`config.mk`:
```
export PLATFORM = ihp-sg13g2
export DESIGN_NAME = pb_conditioner
export DESIGN_NICKNAME = d
export VERILOG_FILES = /design/src/rtl/pb_conditioner_pkg.sv /design/src/rtl/pb_conditioner_db_sync.sv /design/src/rtl/pb_conditioner.sv
export SDC_FILE = /design/constraint.sdc
export NUM_CORES = 1
export LEC_CHECK = 0
export ABC_AREA = 1
export ABC_CLOCK_PERIOD_IN_PS = 1700
export BUFFER_PORTS_ARGS = -buffer_cell sg13g2_buf_2
export CAP_MARGIN = 10
export CORE_AREA = 20 20 330 333
export DETAILED_ROUTE_END_ITERATION = 6
export DIE_AREA = 0 0 350 353
export GPL_TIMING_DRIVEN = 0
export HOLD_SLACK_MARGIN = 0.15
export PLACE_DENSITY = 0.63
export SLEW_MARGIN = 10
export SYNTH_ARGS = -nofsm -noshare
export SYNTH_HDL_FRONTEND = slang
export SYNTH_HIERARCHICAL = 1
export SYNTH_SLANG_ARGS = --single-unit
```
`constraint.sdc`:
```
create_clock -name M_CLOCK -period 1.7 [get_ports M_CLOCK]
set_input_delay 0.34 -clock M_CLOCK [delete_from_list [all_inputs] [get_ports M_CLOCK]]
set_output_delay 0.34 -clock M_CLOCK [all_outputs]
set_load 0.02 [all_outputs]
```
`src/rtl/pb_conditioner_pkg.sv`:
```
`default_nettype none
// ============================================================================
//  Module      : pb_conditioner_pkg
//  Description : Shared types and helpers for the pushbutton/switch
//                conditioner. It provides the channel state encoding and the
//                counter-width calculation.
//  Revision    : 1.0  initial release
// ============================================================================
package pb_conditioner_pkg;

    // Channel state of one pushbutton. The encodings are fixed so that the
    // state can be read back unambiguously in a waveform.
    typedef enum logic [1:0] {
        ST_IDLE   = 2'd0,
        ST_HELD   = 2'd1,
        ST_REPEAT = 2'd2
    } ch_state_t;

    function automatic int max3(input int a, input int b, input int c);
        int m;
        m = (a > b) ? a : b;
        return (m > c) ? m : c;
    endfunction

    // The extra bit keeps a terminal count from colliding with a
    // power-of-two boundary, so the counter can never wrap.
    function automatic int cnt_width(input int max_val);
        return $clog2(max_val) + 1;
    endfunction

endpackage : pb_conditioner_pkg
`default_nettype wire

```
`src/rtl/pb_conditioner_db_sync.sv`:
```
`default_nettype none
// ============================================================================
//  Module      : pb_conditioner_db_sync
//  Description : Synchroniser and debouncer for one input bit. It uses a
//                two-flop synchroniser. An optional inversion maps the
//                synchronised value to an active-high level. A level is
//                accepted only after DB_CYCLES consecutive samples that
//                differ from the current accepted level.
//  Ports       : clk      - system clock
//                rst      - synchronous active-high reset
//                i_raw    - raw asynchronous input
//                o_level  - debounced, polarity-normalised level
//  Revision    : 1.0  initial release
// ============================================================================
module pb_conditioner_db_sync
    import pb_conditioner_pkg::*;
#(
    parameter int DB_CYCLES = 500_000,
    parameter bit INVERT    = 1'b0
) (
    input  logic clk,
    input  logic rst,
    input  logic i_raw,
    output logic o_level
);

    localparam int CW = cnt_width(DB_CYCLES);

    logic          r_sync1;
    logic          r_sync2;
    logic [CW-1:0] r_cnt;
    logic          w_norm;

    // On reset, the synchroniser flops load the raw "released" level. This
    // prevents a spurious transition when reset is released.
    always_ff @(posedge clk) begin
        if (rst) begin
            r_sync1 <= INVERT;
            r_sync2 <= INVERT;
        end else begin
            r_sync1 <= i_raw;
            r_sync2 <= r_sync1;
        end
    end

    assign w_norm = r_sync2 ^ INVERT;

    always_ff @(posedge clk) begin
        if (rst) begin
            r_cnt   <= '0;
            o_level <= 1'b0;
        end else if (w_norm == o_level) begin
            r_cnt <= '0;
        end else if (r_cnt == CW'(DB_CYCLES - 1)) begin
            // This sample is the DB_CYCLES-th consecutive differing sample.
            o_level <= w_norm;
            r_cnt   <= '0;
        end else begin
            r_cnt <= r_cnt + 1'b1;
        end
    end

endmodule : pb_conditioner_db_sync
`default_nettype wire

```
`src/rtl/pb_conditioner.sv`:
```
`default_nettype none
// ============================================================================
//  Module      : pb_conditioner
//  Description : Conditions the board pushbuttons and slide switches for the
//                clock top. Each button is synchronised and debounced. Each
//                button produces press/release pulses and step pulses, with
//                optional auto-repeat while the button is held. Each switch
//                is synchronised and debounced to a clean level.
//  Ports       : M_CLOCK    - system clock (rising edge)
//                M_RESET    - synchronous active-high reset
//                IO_PB      - raw pushbuttons
//                IO_DSW     - raw slide switches
//                pb_level   - debounced button state, 1 = pressed
//                pb_press   - 1-cycle pulse on accepted press
//                pb_release - 1-cycle pulse on accepted release
//                pb_step    - 1-cycle pulse on press and on each repeat
//                sw_level   - debounced switch levels, 1 = up
//  Revision    : 1.0  initial release
// ============================================================================
module pb_conditioner
    import pb_conditioner_pkg::*;
#(
    parameter int              N_PB         = 4,
    parameter int              N_SW         = 8,
    parameter int              PB_ACT_LOW   = 1,
    parameter int              DB_CYCLES    = 500_000,
    parameter int              REPEAT_DELAY = 25_000_000,
    parameter int              REPEAT_RATE  = 5_000_000,
    parameter logic [N_PB-1:0] REPEAT_MASK  = '1
) (
    input  logic            M_CLOCK,
    input  logic            M_RESET,
    input  logic [N_PB-1:0] IO_PB,
    input  logic [N_SW-1:0] IO_DSW,
    output logic [N_PB-1:0] pb_level,
    output logic [N_PB-1:0] pb_press,
    output logic [N_PB-1:0] pb_release,
    output logic [N_PB-1:0] pb_step,
    output logic [N_SW-1:0] sw_level
);

    localparam int CW = cnt_width(max3(DB_CYCLES, REPEAT_DELAY, REPEAT_RATE));

    logic [N_PB-1:0] w_pb_db;
    logic [N_SW-1:0] w_sw_db;

    generate
        for (genvar gi = 0; gi < N_PB; gi++) begin : g_pb_db
            pb_conditioner_db_sync #(
                .DB_CYCLES (DB_CYCLES),
                .INVERT    (PB_ACT_LOW != 0)
            ) u_db (
                .clk     (M_CLOCK),
                .rst     (M_RESET),
                .i_raw   (IO_PB[gi]),
                .o_level (w_pb_db[gi])
            );
        end

        for (genvar gs = 0; gs < N_SW; gs++) begin : g_sw_db
            pb_conditioner_db_sync #(
                .DB_CYCLES (DB_CYCLES),
                .INVERT    (1'b0)
            ) u_db (
                .clk     (M_CLOCK),
                .rst     (M_RESET),
                .i_raw   (IO_DSW[gs]),
                .o_level (w_sw_db[gs])
            );
        end
    endgenerate

    // The switch levels get one register stage so that they have the same
    // latency as the button outputs.
    always_ff @(posedge M_CLOCK) begin
        if (M_RESET) begin
            sw_level <= '0;
        end else begin
            sw_level <= w_sw_db;
        end
    end

    generate
        for (genvar gc = 0; gc < N_PB; gc++) begin : g_ch
            ch_state_t     r_state;
            logic [CW-1:0] r_rep_cnt;
            logic          r_level;
            logic          r_press;
            logic          r_release;
            logic          r_step;

            // The repeat counter counts down to zero. A step is issued on the
            // cycle in which the counter reaches zero. The debounced level
            // register and the state change together, so pb_level rises in
            // the same cycle as pb_press.
            always_ff @(posedge M_CLOCK) begin
                if (M_RESET) begin
                    r_state   <= ST_IDLE;
                    r_rep_cnt <= '0;
                    r_level   <= 1'b0;
                    r_press   <= 1'b0;
                    r_release <= 1'b0;
                    r_step    <= 1'b0;
                end else begin
                    r_level   <= w_pb_db[gc];
                    r_press   <= 1'b0;
                    r_release <= 1'b0;
                    r_step    <= 1'b0;
                    case (r_state)
                        ST_IDLE: begin
                            if (w_pb_db[gc]) begin
                                r_state   <= ST_HELD;
                                r_press   <= 1'b1;
                                r_step    <= 1'b1;
                                r_rep_cnt <= CW'(REPEAT_DELAY);
                            end
                        end
                        ST_HELD: begin
                            if (!w_pb_db[gc]) begin
                                r_state   <= ST_IDLE;
                                r_release <= 1'b1;
                                r_rep_cnt <= '0;
                            end else if (r_rep_cnt == CW'(1)) begin
                                if (REPEAT_MASK[gc]) begin
                                    r_state   <= ST_REPEAT;
                                    r_step    <= 1'b1;
                                    r_rep_cnt <= CW'(REPEAT_RATE);
                                end else begin
                                    // Repeat is disabled for this button.
                                    // The counter parks at zero, and the
                                    // channel stays in HELD.
                                    r_rep_cnt <= '0;
                                end
                            end else if (r_rep_cnt != '0) begin
                                r_rep_cnt <= r_rep_cnt - 1'b1;
                            end
                        end
                        ST_REPEAT: begin
                            // On release, any step that is due in the same
                            // cycle is dropped.
                            if (!w_pb_db[gc]) begin
                                r_state   <= ST_IDLE;
                                r_release <= 1'b1;
                                r_rep_cnt <= '0;
                            end else if (r_rep_cnt == CW'(1)) begin
                                r_step    <= 1'b1;
                                r_rep_cnt <= CW'(REPEAT_RATE);
                            end else begin
                                r_rep_cnt <= r_rep_cnt - 1'b1;
                            end
                        end
                        default: begin
                            r_state   <= ST_IDLE;
                            r_rep_cnt <= '0;
                        end
                    endcase
                end
            end

            assign pb_level[gc]   = r_level;
            assign pb_press[gc]   = r_press;
            assign pb_release[gc] = r_release;
            assign pb_step[gc]    = r_step;
        end
    endgenerate

endmodule : pb_conditioner
`default_nettype wire

```
Yosys cells after proc, flatten, opt, wreduce, memory -nomap -nowiden
Cells that the tools add are included.

storage, ports and cells
  flip-flop bits (word level) = 412
  output and inout port bits = 24
  word-level logic and storage cells = 285

cells by class
  $add $sub $neg = 16
  equal/unequal tests = 52
  mux-type cells = 68
  bitwise gates (word level) = 24
  reduce and logical (&&, ||, !) cells = 52

operator list
  kind                     count
  $mux W26                 24
  $pmux W26 S3             4
  $add A20 B1 Y20 const B  12
  $eq A20 B19 Y1 const B   12
  $eq A26 B1 Y1 const B    4
  $reduce_bool A26 Y1      4
  $sub A26 B1 Y26 const B  4
  $reduce_or A3 Y1         12
  $mux W2                  16
  $reduce_and A2 Y1        16
  $not A1 Y1               24
  $pmux W2 S3              4
  $reduce_or A2 Y1         12
  $mux W1                  16
  $ne A4 B4 Y1 const B     4
  $eq A1 B1 Y1             12
  $ne A3 B3 Y1 const B     4
  $reduce_and A3 Y1        4
  $eq A2 B1 Y1 const B     4
  $eq A2 B2 Y1 const B     4
  $logic_not A2 Y1         4
  $ne A2 B1 Y1 const B     4
  $ne A2 B2 Y1 const B     4
  $pmux W1 S2              4

Longest topological paths before layout
Gate-level depths: netlist of the first run.

  depth after elaboration = 5
  mapped depth = 15
  depth with buffers taken out = 12

By module
The synthesis of the first run kept the hierarchy.

modules (own cells, without submodules)
  module                                        times used  cells each  area each (um2)  sequential area each (um2)
  pb_conditioner                                1           1100        14899.9          6662.5
  pb_conditioner_db_sync (g_sw_db[0].u_db ...)  6           121         1917.8           1126.7
  pb_conditioner_db_sync (g_pb_db[0].u_db ...)  4           122         1930.5           1126.7
  pb_conditioner_db_sync (g_sw_db[6].u_db)      1           121         1926.9           1126.7
  pb_conditioner_db_sync (g_sw_db[7].u_db)      1           119         1917.8           1126.7

Worst setup path after synthesis of the first run
OpenSTA, ideal clock, no wires.

  kind = flip-flop to flip-flop
  start = reg g_sw_db[7].u_db.r_cnt[0]
  end = reg g_sw_db[7].u_db.r_cnt[19]
  setup time = 119 ps
  arrival = 1449 ps
  path slack = 132 ps
  stages on the path, launching flop included = 12
  path buffers = 0
  period minus slack after synthesis = 1568 ps
  cells stage by stage = dfrbpq_1 nand2_2 nor3_2 nand4_1 nor3_2 nand3_1 nor3_2 nand3_1 nor3_2 nand2_2 nand2_2 nor2b_2

between the ends
  cells in the longest elaborated chain, start to end = 2
  elaborated cells on any way between the ends = 3
  those cells by class = add/sub: 1; eq/ne: 1; reduce/logical: 1

RTL lines
  element                                                  RTL line                      RTL
  start: declaration                                       pb_conditioner_db_sync.sv:31  logic [CW-1:0] r_cnt;
  start signal: assignment                                 pb_conditioner_db_sync.sv:59  r_cnt <= r_cnt + 1'b1;
  branches (longest 2 deep; another with $add A20 B1 Y20)  n/a

Parallel ways; which one is timed is not known.
A chain may end at the register's enable or synchronous reset.

Final worst setup path of the first run
  start = reg g_sw_db[5].u_db.r_cnt[2]
  end = reg g_sw_db[5].u_db.r_cnt[8]

between the ends
  cells in the longest elaborated chain, start to end = 2
  elaborated cells on any way between the ends = 3
  those cells by class = add/sub: 1; eq/ne: 1; reduce/logical: 1

RTL lines
  element                                                  RTL line
  start: declaration                                       pb_conditioner_db_sync.sv:31
  start signal: assignment                                 pb_conditioner_db_sync.sv:59
  branches (longest 2 deep; another with $add A20 B1 Y20)  n/a

Parallel ways; which one is timed is not known.

==> metrics.yaml, run 1 <==
outcome:
  status: "finished clean"
drt:
  routed-via-count: 17680
  drt-metal2-wl_mm: 35.57
  routed-wl-metal4_mm: 1.630
  routed_wl_mm: 64.94
  initialDrtViolationCount: 689
  wl_per_cell_um: 19.17
  drc: 0
  drtPass1Iterations: 5
  postRouteAntennaNets: 0
  dr_wl_metal3_mm: 27.74
  via_per_inst: 5.221
power_and_ir_drop:
  peakVddDrop_v: 0.01587
  seq_power_share_pct: 60.0
  design_power_total_mw: 21.97
  p_leak_nw: 3253
  share_comb_of_total_power_pct: 1.7
  power_density_nw_per_um2: 463.2
  p_clk_share_pct: 38.3
  p_switching_mw: 3.149
  internal_power_mw: 18.82
  p_sw_share_pct: 14.33
logic_synthesis:
  synth_comb_area_leader: "simple AND/OR/NAND/NOR gates"
  synthMuxAreaShare_pct: 0
  ys_seq_area_share_pct: 53.15
  synth_cell_types: 32
  synth-simple-area-share_pct: 32.74
  syn_inst: 2554
  syn_area_um2: 37970
  synth_xor_xnor_area_share_pct: 1.491
  yosys_warnings: 15
  synth_compound_gate_area_share_pct: 5.127
  synth-seq-cells: 412
  synth_area_per_cell_um2: 14.87
sta:
  setup_viol: 0
  hold_viol: 0
  drv_fanout: 0
  slew_headroom_pct: 84.11
  rsz0062_at_grt: "yes"
  clock_skew_ns: 0.007431
  finalCritPeriodShare_pct: 99.14
  max_freq_mhz: 593.3
  slew_violations: 0
  tightest_slew_ns: 0.3985
  finalCriticalPeriod_ns: 1.685
cts:
  insertion_delay_ns: 0.29
  htreeDepth: 3
  path_clk_slew_ns: 0.02
  cts_tree: "built"
  cts_buffers: 61
  root_buffer: "buf_16"
  cts_sinks: 412
  clock_path_buffers: 3
final_layout:
  layout-drive-gt1-share_pct: 13.52
  final_area_um2: 47440
  antennaDiodeCount: 0
  fin_nets: 3398
  area_growth_pct: 24.92
worst_setup_path:
  worstPathArrival_ns: 1.85
  critPathLaunchType: "register"
  cp_max_fo: 2
  end_kind: "register"
  cp.required_ns: 1.86
  path_class: "reg2reg"
place:
  io_buffers: 37
  place_area_um2: 41640
  routabilityCongestion: 0.4734
  hpwl_mm: 45.64
floorplanning:
  ios: 38
  die_h_um: 353
  core-area_um2: 95960
  die_area_um2: 123600
  taps: 0
  die_x_um: 350
  start_util_pct: 39.57
  num_rows: 82
hold_path:
  hold_class: "in2reg"
global_route:
  grt_pass1_wl_mm: 104.6
  first_global_vias: 17560
  grt_antenna_before_repair: 0
  grt_max_degree: 9
  track_usage_pct: 6.695
  grt_overflow: 0
run:
  cap_violations: 0
## per-stage QoR
step           utilization (%)  hold WS [ns]  setup WS, ns  setup TNS [ns]  instances
6_report                 49.43        0.2107       0.01454               0       3387
2_1_floorplan                -        0.2432        0.1318               0       2953
3_3_place_gp             42.94        0.2475       -0.7645          -44.39       2990
3_5_place_dp             43.39        0.2505        -1.152          -95.68       3050
5_1_grt                  49.43        0.1774       -0.1083          -1.282       3387
4_1_cts                  48.15        0.1505      -0.05261         -0.1577       3288
## layer usage
layer	global-route usage, %	up-vias	share of wire, %
Metal4	0.06766	0	2.5
Metal1	-	9721	-
Metal2	16.42	7637	55
Metal3	10.81	324	43
Metal5	0	-	0
## timing repair
item	4_1_cts	5_1_grt
setup endpoints to repair	196	231
endpoints found under the hold margin	6	3
hold buffers	6	3
gates resized for setup	77	136
setup buffers	166	115
pin swaps	100	136
## cells by family after synthesis
logic type / after synthesis
buffers and inverters: 430
XOR/XNOR: 39
other: 13
AND/OR/NAND/NOR: 1453
AO/OA/AOI/OAI: 207
flip-flops: 412
## critical path, stage by stage, from the launching register on
cell and delay (ns):
dfrbpq_1 0.19, inv_2 0.05, nor3_2 0.14, nand4_1 0.12, buf_2 0.11, buf_1 0.08
buf_1 0.07, buf_1 0.07, buf_1 0.07, buf_1 0.07, buf_1 0.06, buf_1 0.07
buf_1 0.07, buf_1 0.07, buf_1 0.06, buf_2 0.09, nor2_2 0.07, nor2_1 0.04
nor3_1 0.07
## sequential cells by signal, summed over array words and instances, names as in the netlist, 8 cells and up
register / flops
g_sw_db.u_db/o_level: 8
g_ch.r_state: 8
g_sw_db.u_db/r_sync2: 8
g_sw_db.u_db/r_cnt: 160
sw_level: 8
g_ch.r_rep_cnt: 104
g_sw_db.u_db/r_sync1: 8
g_pb_db.u_db/r_cnt: 80
## final timing paths
check / start / end / slack [ns] / cells past startpoint
hold / removal: IO_PB[2] / g_pb_db[2].u_db/r_sync1 / 0.21 / 2
setup / recovery: g_sw_db[5].u_db/r_cnt[2] / g_sw_db[5].u_db/r_cnt[8] / 0.01 / 18
setup reg to reg: g_sw_db[5].u_db/r_cnt[2] / g_sw_db[5].u_db/r_cnt[8] / 0.01 / 18
hold reg to reg: g_sw_db[2].u_db/r_sync1 / g_sw_db[2].u_db/r_sync2 / 0.26 / 1
## layout make-up
type / count / area [µm²]
multi-input combinational: 1699 / 15350
inverter: 359 / 2021
buffer: 69 / 738.5
clock buffer: 65 / 2948
sequential: 412 / 20260
fill: 5609 / 48530
timing repair buffer: 370 / 3112
clock inverter: 1 / 10.89
tie: 412 / 2990
## cell usage in the layout (no fill, tap or decap), types with 23 or more instances in the layout
master    synthesis  routed
tiehi            13     412
nor3_2           53      68
nor2_2           26      62
o21ai_1          69      69
inv_2             3      23
a21oi_1         123     120
dfrbpq_2          0      44
buf_2             3      67
nand2_2          48      60
buf_16            1      66
nand2b_1         24      24
xnor2_1          37      37
nor3_1          231     216
nand4_1          31      31
buf_1            52     330
nand2_1         343     331
inv_1           355     334
nor2_1          466     430
nand3_1         115     115
nor2b_1          45      41
dfrbpq_1        412     368
## cell usage after synthesis (all sizes together)
library cell | n | area share [%]
dfrbpq | 412 | 53
or4 | 1 | 0.038
o21ai | 69 | 1.6
nand3 | 115 | 2.7
inv | 359 | 5.2
a21oi | 131 | 3.2
tiehi | 13 | 0.25
a21o | 7 | 0.23
nor2 | 492 | 9.7
buf | 71 | 2.0
nor2b | 47 | 1.1
nand2b | 30 | 0.80
nor4 | 23 | 0.66
xnor2 | 37 | 1.4
nand3b | 16 | 0.54
nor3 | 284 | 7.8
nand4 | 31 | 0.89
xor2 | 2 | 0.076
nand2 | 391 | 7.9
and2 | 23 | 0.55
## power by group through the flow
| stage | combinational, mW | sequential (mW) | clock, mW |
|---|---|---|---|
| 2_1_floorplan | 0.224 | 13.3 | 0 |
| 5_1_grt | 0.428 | 13.2 | 8.94 |
| 3_5_place_dp | 0.328 | 13.3 | 0 |
| 3_3_place_gp | 0.303 | 13.3 | 0 |
| 4_1_cts | 0.348 | 13.2 | 8.59 |
| 6_report | 0.373 | 13.2 | 8.42 |
No activity file was read; power rests on OpenSTA's default activity.
==> run 2, diff against run 1 <==
--- a/config.mk
+++ b/config.mk
@@ -9,12 +9,12 @@
 export ABC_CLOCK_PERIOD_IN_PS = 1700
 export BUFFER_PORTS_ARGS = -buffer_cell sg13g2_buf_2
 export CAP_MARGIN = 10
-export CORE_AREA = 20 20 330 333
+export CORE_AREA = 20 20 282 285
 export DETAILED_ROUTE_END_ITERATION = 6
-export DIE_AREA = 0 0 350 353
+export DIE_AREA = 0 0 302 305
 export GPL_TIMING_DRIVEN = 0
 export HOLD_SLACK_MARGIN = 0.15
-export PLACE_DENSITY = 0.63
+export PLACE_DENSITY = 0.88
 export SLEW_MARGIN = 10
 export SYNTH_ARGS = -nofsm -noshare
 export SYNTH_HDL_FRONTEND = slang
==> run 2 against run 1 <==
  * The run now ends with negative setup slack unresolved
  * Via count up 12%
  * Register-to-register slack got worse by 0.09 ns
  * Non-clock buffer count is 71 higher
  * Clock skew grew 0.0014 ns
  * Die area down 25%
  * Sequential share of layout area is 0.40 points lower
  * Routed wire length is 15% higher
  * First-iteration DRC count rose by 110%
  * Design area up 0.98%
  * Clock-buffer cell count unchanged
  * Sequential power about the same
  * Cell count is 2.1% higher
==> metrics.yaml, run 2 (synthesis results as in run 1) <==
cts:
  clock_path_buffers: 3
  root_buffer: "buf_8"
  path_clk_slew_ns: 0.03
  insertion_delay_ns: 0.35
  cts_tree: "built"
  htreeDepth: 3
  cts_sinks: 412
  cts_buffers: 61
sta:
  setup_viol: 15
  rsz0062_at_grt: "yes"
  drv_fanout: 0
  clock_skew_ns: 0.008782
  slew_headroom_pct: 84.10
  finalCriticalPeriod_ns: 1.778
  slew_violations: 0
  whs_ns: 0.2271
  hold_viol: 0
  finalCritPeriodShare_pct: 104.6
  setup_ws_ns: -0.07812
  tightest_slew_ns: 0.3988
  max_freq_mhz: 562.4
hold_path:
  hold_class: "in2reg"
  hold_path_depth: 2
power_and_ir_drop:
  power_density_nw_per_um2: 448.8
  p_leak_nw: 1595
  peakVddDrop_v: 0.01113
global_route:
  grt_pass1_wl_mm: 112.7
  track_usage_pct: 9.751
  grt_overflow: 0
  first_global_vias: 18160
  grt_max_degree: 9
  grt_antenna_before_repair: 0
outcome:
  status: "finished with violations"
  violations: "negative setup slack"
worst_setup_path:
  cp_slowest_stage_delay_ns: 0.25
  end_kind: "register"
  cp_max_fo: 8
  r2r_cells: 9
  worstPathArrival_ns: 1.99
  critPathSlowestCell: "nand4_1"
  cp.required_ns: 1.91
  critPathLaunchType: "register"
  path_class: "reg2reg"
  crit_chain: "inv_1 -> nor4_1 -> nand4_1 -> nor4_2 -> nor2_1 -> inv_1 -> buf_1 -> buf_1 -> nor3_1"
floorplanning:
  num_rows: 69
  core-area_um2: 68230
  die_area_um2: 92110
  taps: 0
  die_x_um: 302
  start_util_pct: 55.65
  die_h_um: 305
  ios: 38
final_layout:
  top_regs: "g_sw_db.u_db/r_cnt: 160 flops, g_ch.r_rep_cnt: 104 flops, g_pb_db.u_db/r_cnt: 80 flops"
  largest_register_ffs: 160
  mostFrequentLayoutCells: "nor2_1 (420), tiehi (412), buf_1 (395), dfrbpq_1 (364), inv_1 (339)"
  fillers: 2896
  instances_no_fill: 3458
  fin_nets: 3469
  post-route-util_pct: 70.20
  layout-drive-gt1-share_pct: 13.82
  area_growth_pct: 26.14
  antennaDiodeCount: 0
  largest_register: "g_sw_db.u_db/r_cnt"
  final_area_um2: 47900
  layout_commonest_cell: "nor2_1"
drt:
  drt-metal2-wl_mm: 41.52
  via_per_inst: 5.707
  dr_wl_metal3_mm: 26.72
  postRouteAntennaNets: 0
  routed-wl-metal4_mm: 6.574
  drc: 0
  drtPass1Iterations: 5
  initialDrtViolationCount: 1451
  wl_per_cell_um: 21.66
  routed_wl_mm: 74.90
  routed-via-count: 19730
place:
  io_buffers: 37
  hpwl_mm: 47.31
  routabilityCongestion: 0.4703
  place_area_um2: 41640
  dp.cells: 3050
run:
  cap_violations: 0
## run 2: routing by layer
layer	global-route usage (%)	share of wire (%)	vias up
Metal1	-	-	9863
Metal2	26.58	55	8818
Metal3	13.13	36	1036
Metal4	0.6381	8.8	17
Metal5	0	0.11	-
## run 2: report_power, final
part	internal, mW	total [mW]	switching (mW)
logic	0.0976	0.385	0.287
registers	13.2	13.2	0.0128
clock network	5.14	7.94	2.80
total	18.4	21.5	3.10
## run 2: per-stage QoR
step                total power [mW]  setup TNS [ns]  setup WS (ns)
floorplan                      13.50               0         0.1318
global placement               13.57          -35.32        -0.8478
detailed placement             13.60         -133.68        -0.9478
CTS                            21.50               0      0.0004248
global route                   21.96          -6.706        -0.2257
finish                         21.50         -0.7103       -0.07812
## run 2: worst paths after layout
| kind | end | start | slack, ns |
|---|---|---|---|
| worst max-delay path | g_sw_db[1].u_db/r_cnt[9] | g_sw_db[1].u_db/r_cnt[13] | -0.08 |
| worst min-delay path | g_sw_db[6].u_db/r_sync2 | M_RESET | 0.23 |
| worst min register to register | g_sw_db[6].u_db/r_sync2 | g_sw_db[6].u_db/r_sync1 | 0.25 |
| worst max register to register | g_sw_db[1].u_db/r_cnt[9] | g_sw_db[1].u_db/r_cnt[13] | -0.08 |
## run 2: layout make-up
class / count / area [µm²] / share of cell area, %
Multi-Input combinational cell: 1699 / 15410 / 32.17
Clock buffer: 65 / 2752 / 5.746
Inverter: 359 / 2001 / 4.178
Buffer: 69 / 738.5 / 1.542
Clock inverter: 1 / 10.89 / 0.02273
Sequential cell: 412 / 20270 / 42.32
Timing Repair Buffer: 441 / 3725 / 7.777
Tie cell: 412 / 2990 / 6.242
## run 2: worst max-delay path, delay by kind of cell (launching register included)
family / cells / cell delay (ns)
buffers and inverters: 4 / 0.57
and+or+nand+nor: 5 / 0.86
DFF: 1 / 0.21
## run 2: repair_timing
action | CTS | global route
cloned | 0 | 0
pin swaps | 113 | 145
resized for setup | 82 | 150
hold buffers | 12 | 0
setup buffers | 254 | 124
endpoints found under the hold margin | 12 | 0
endpoints found under the setup margin | 237 | 233
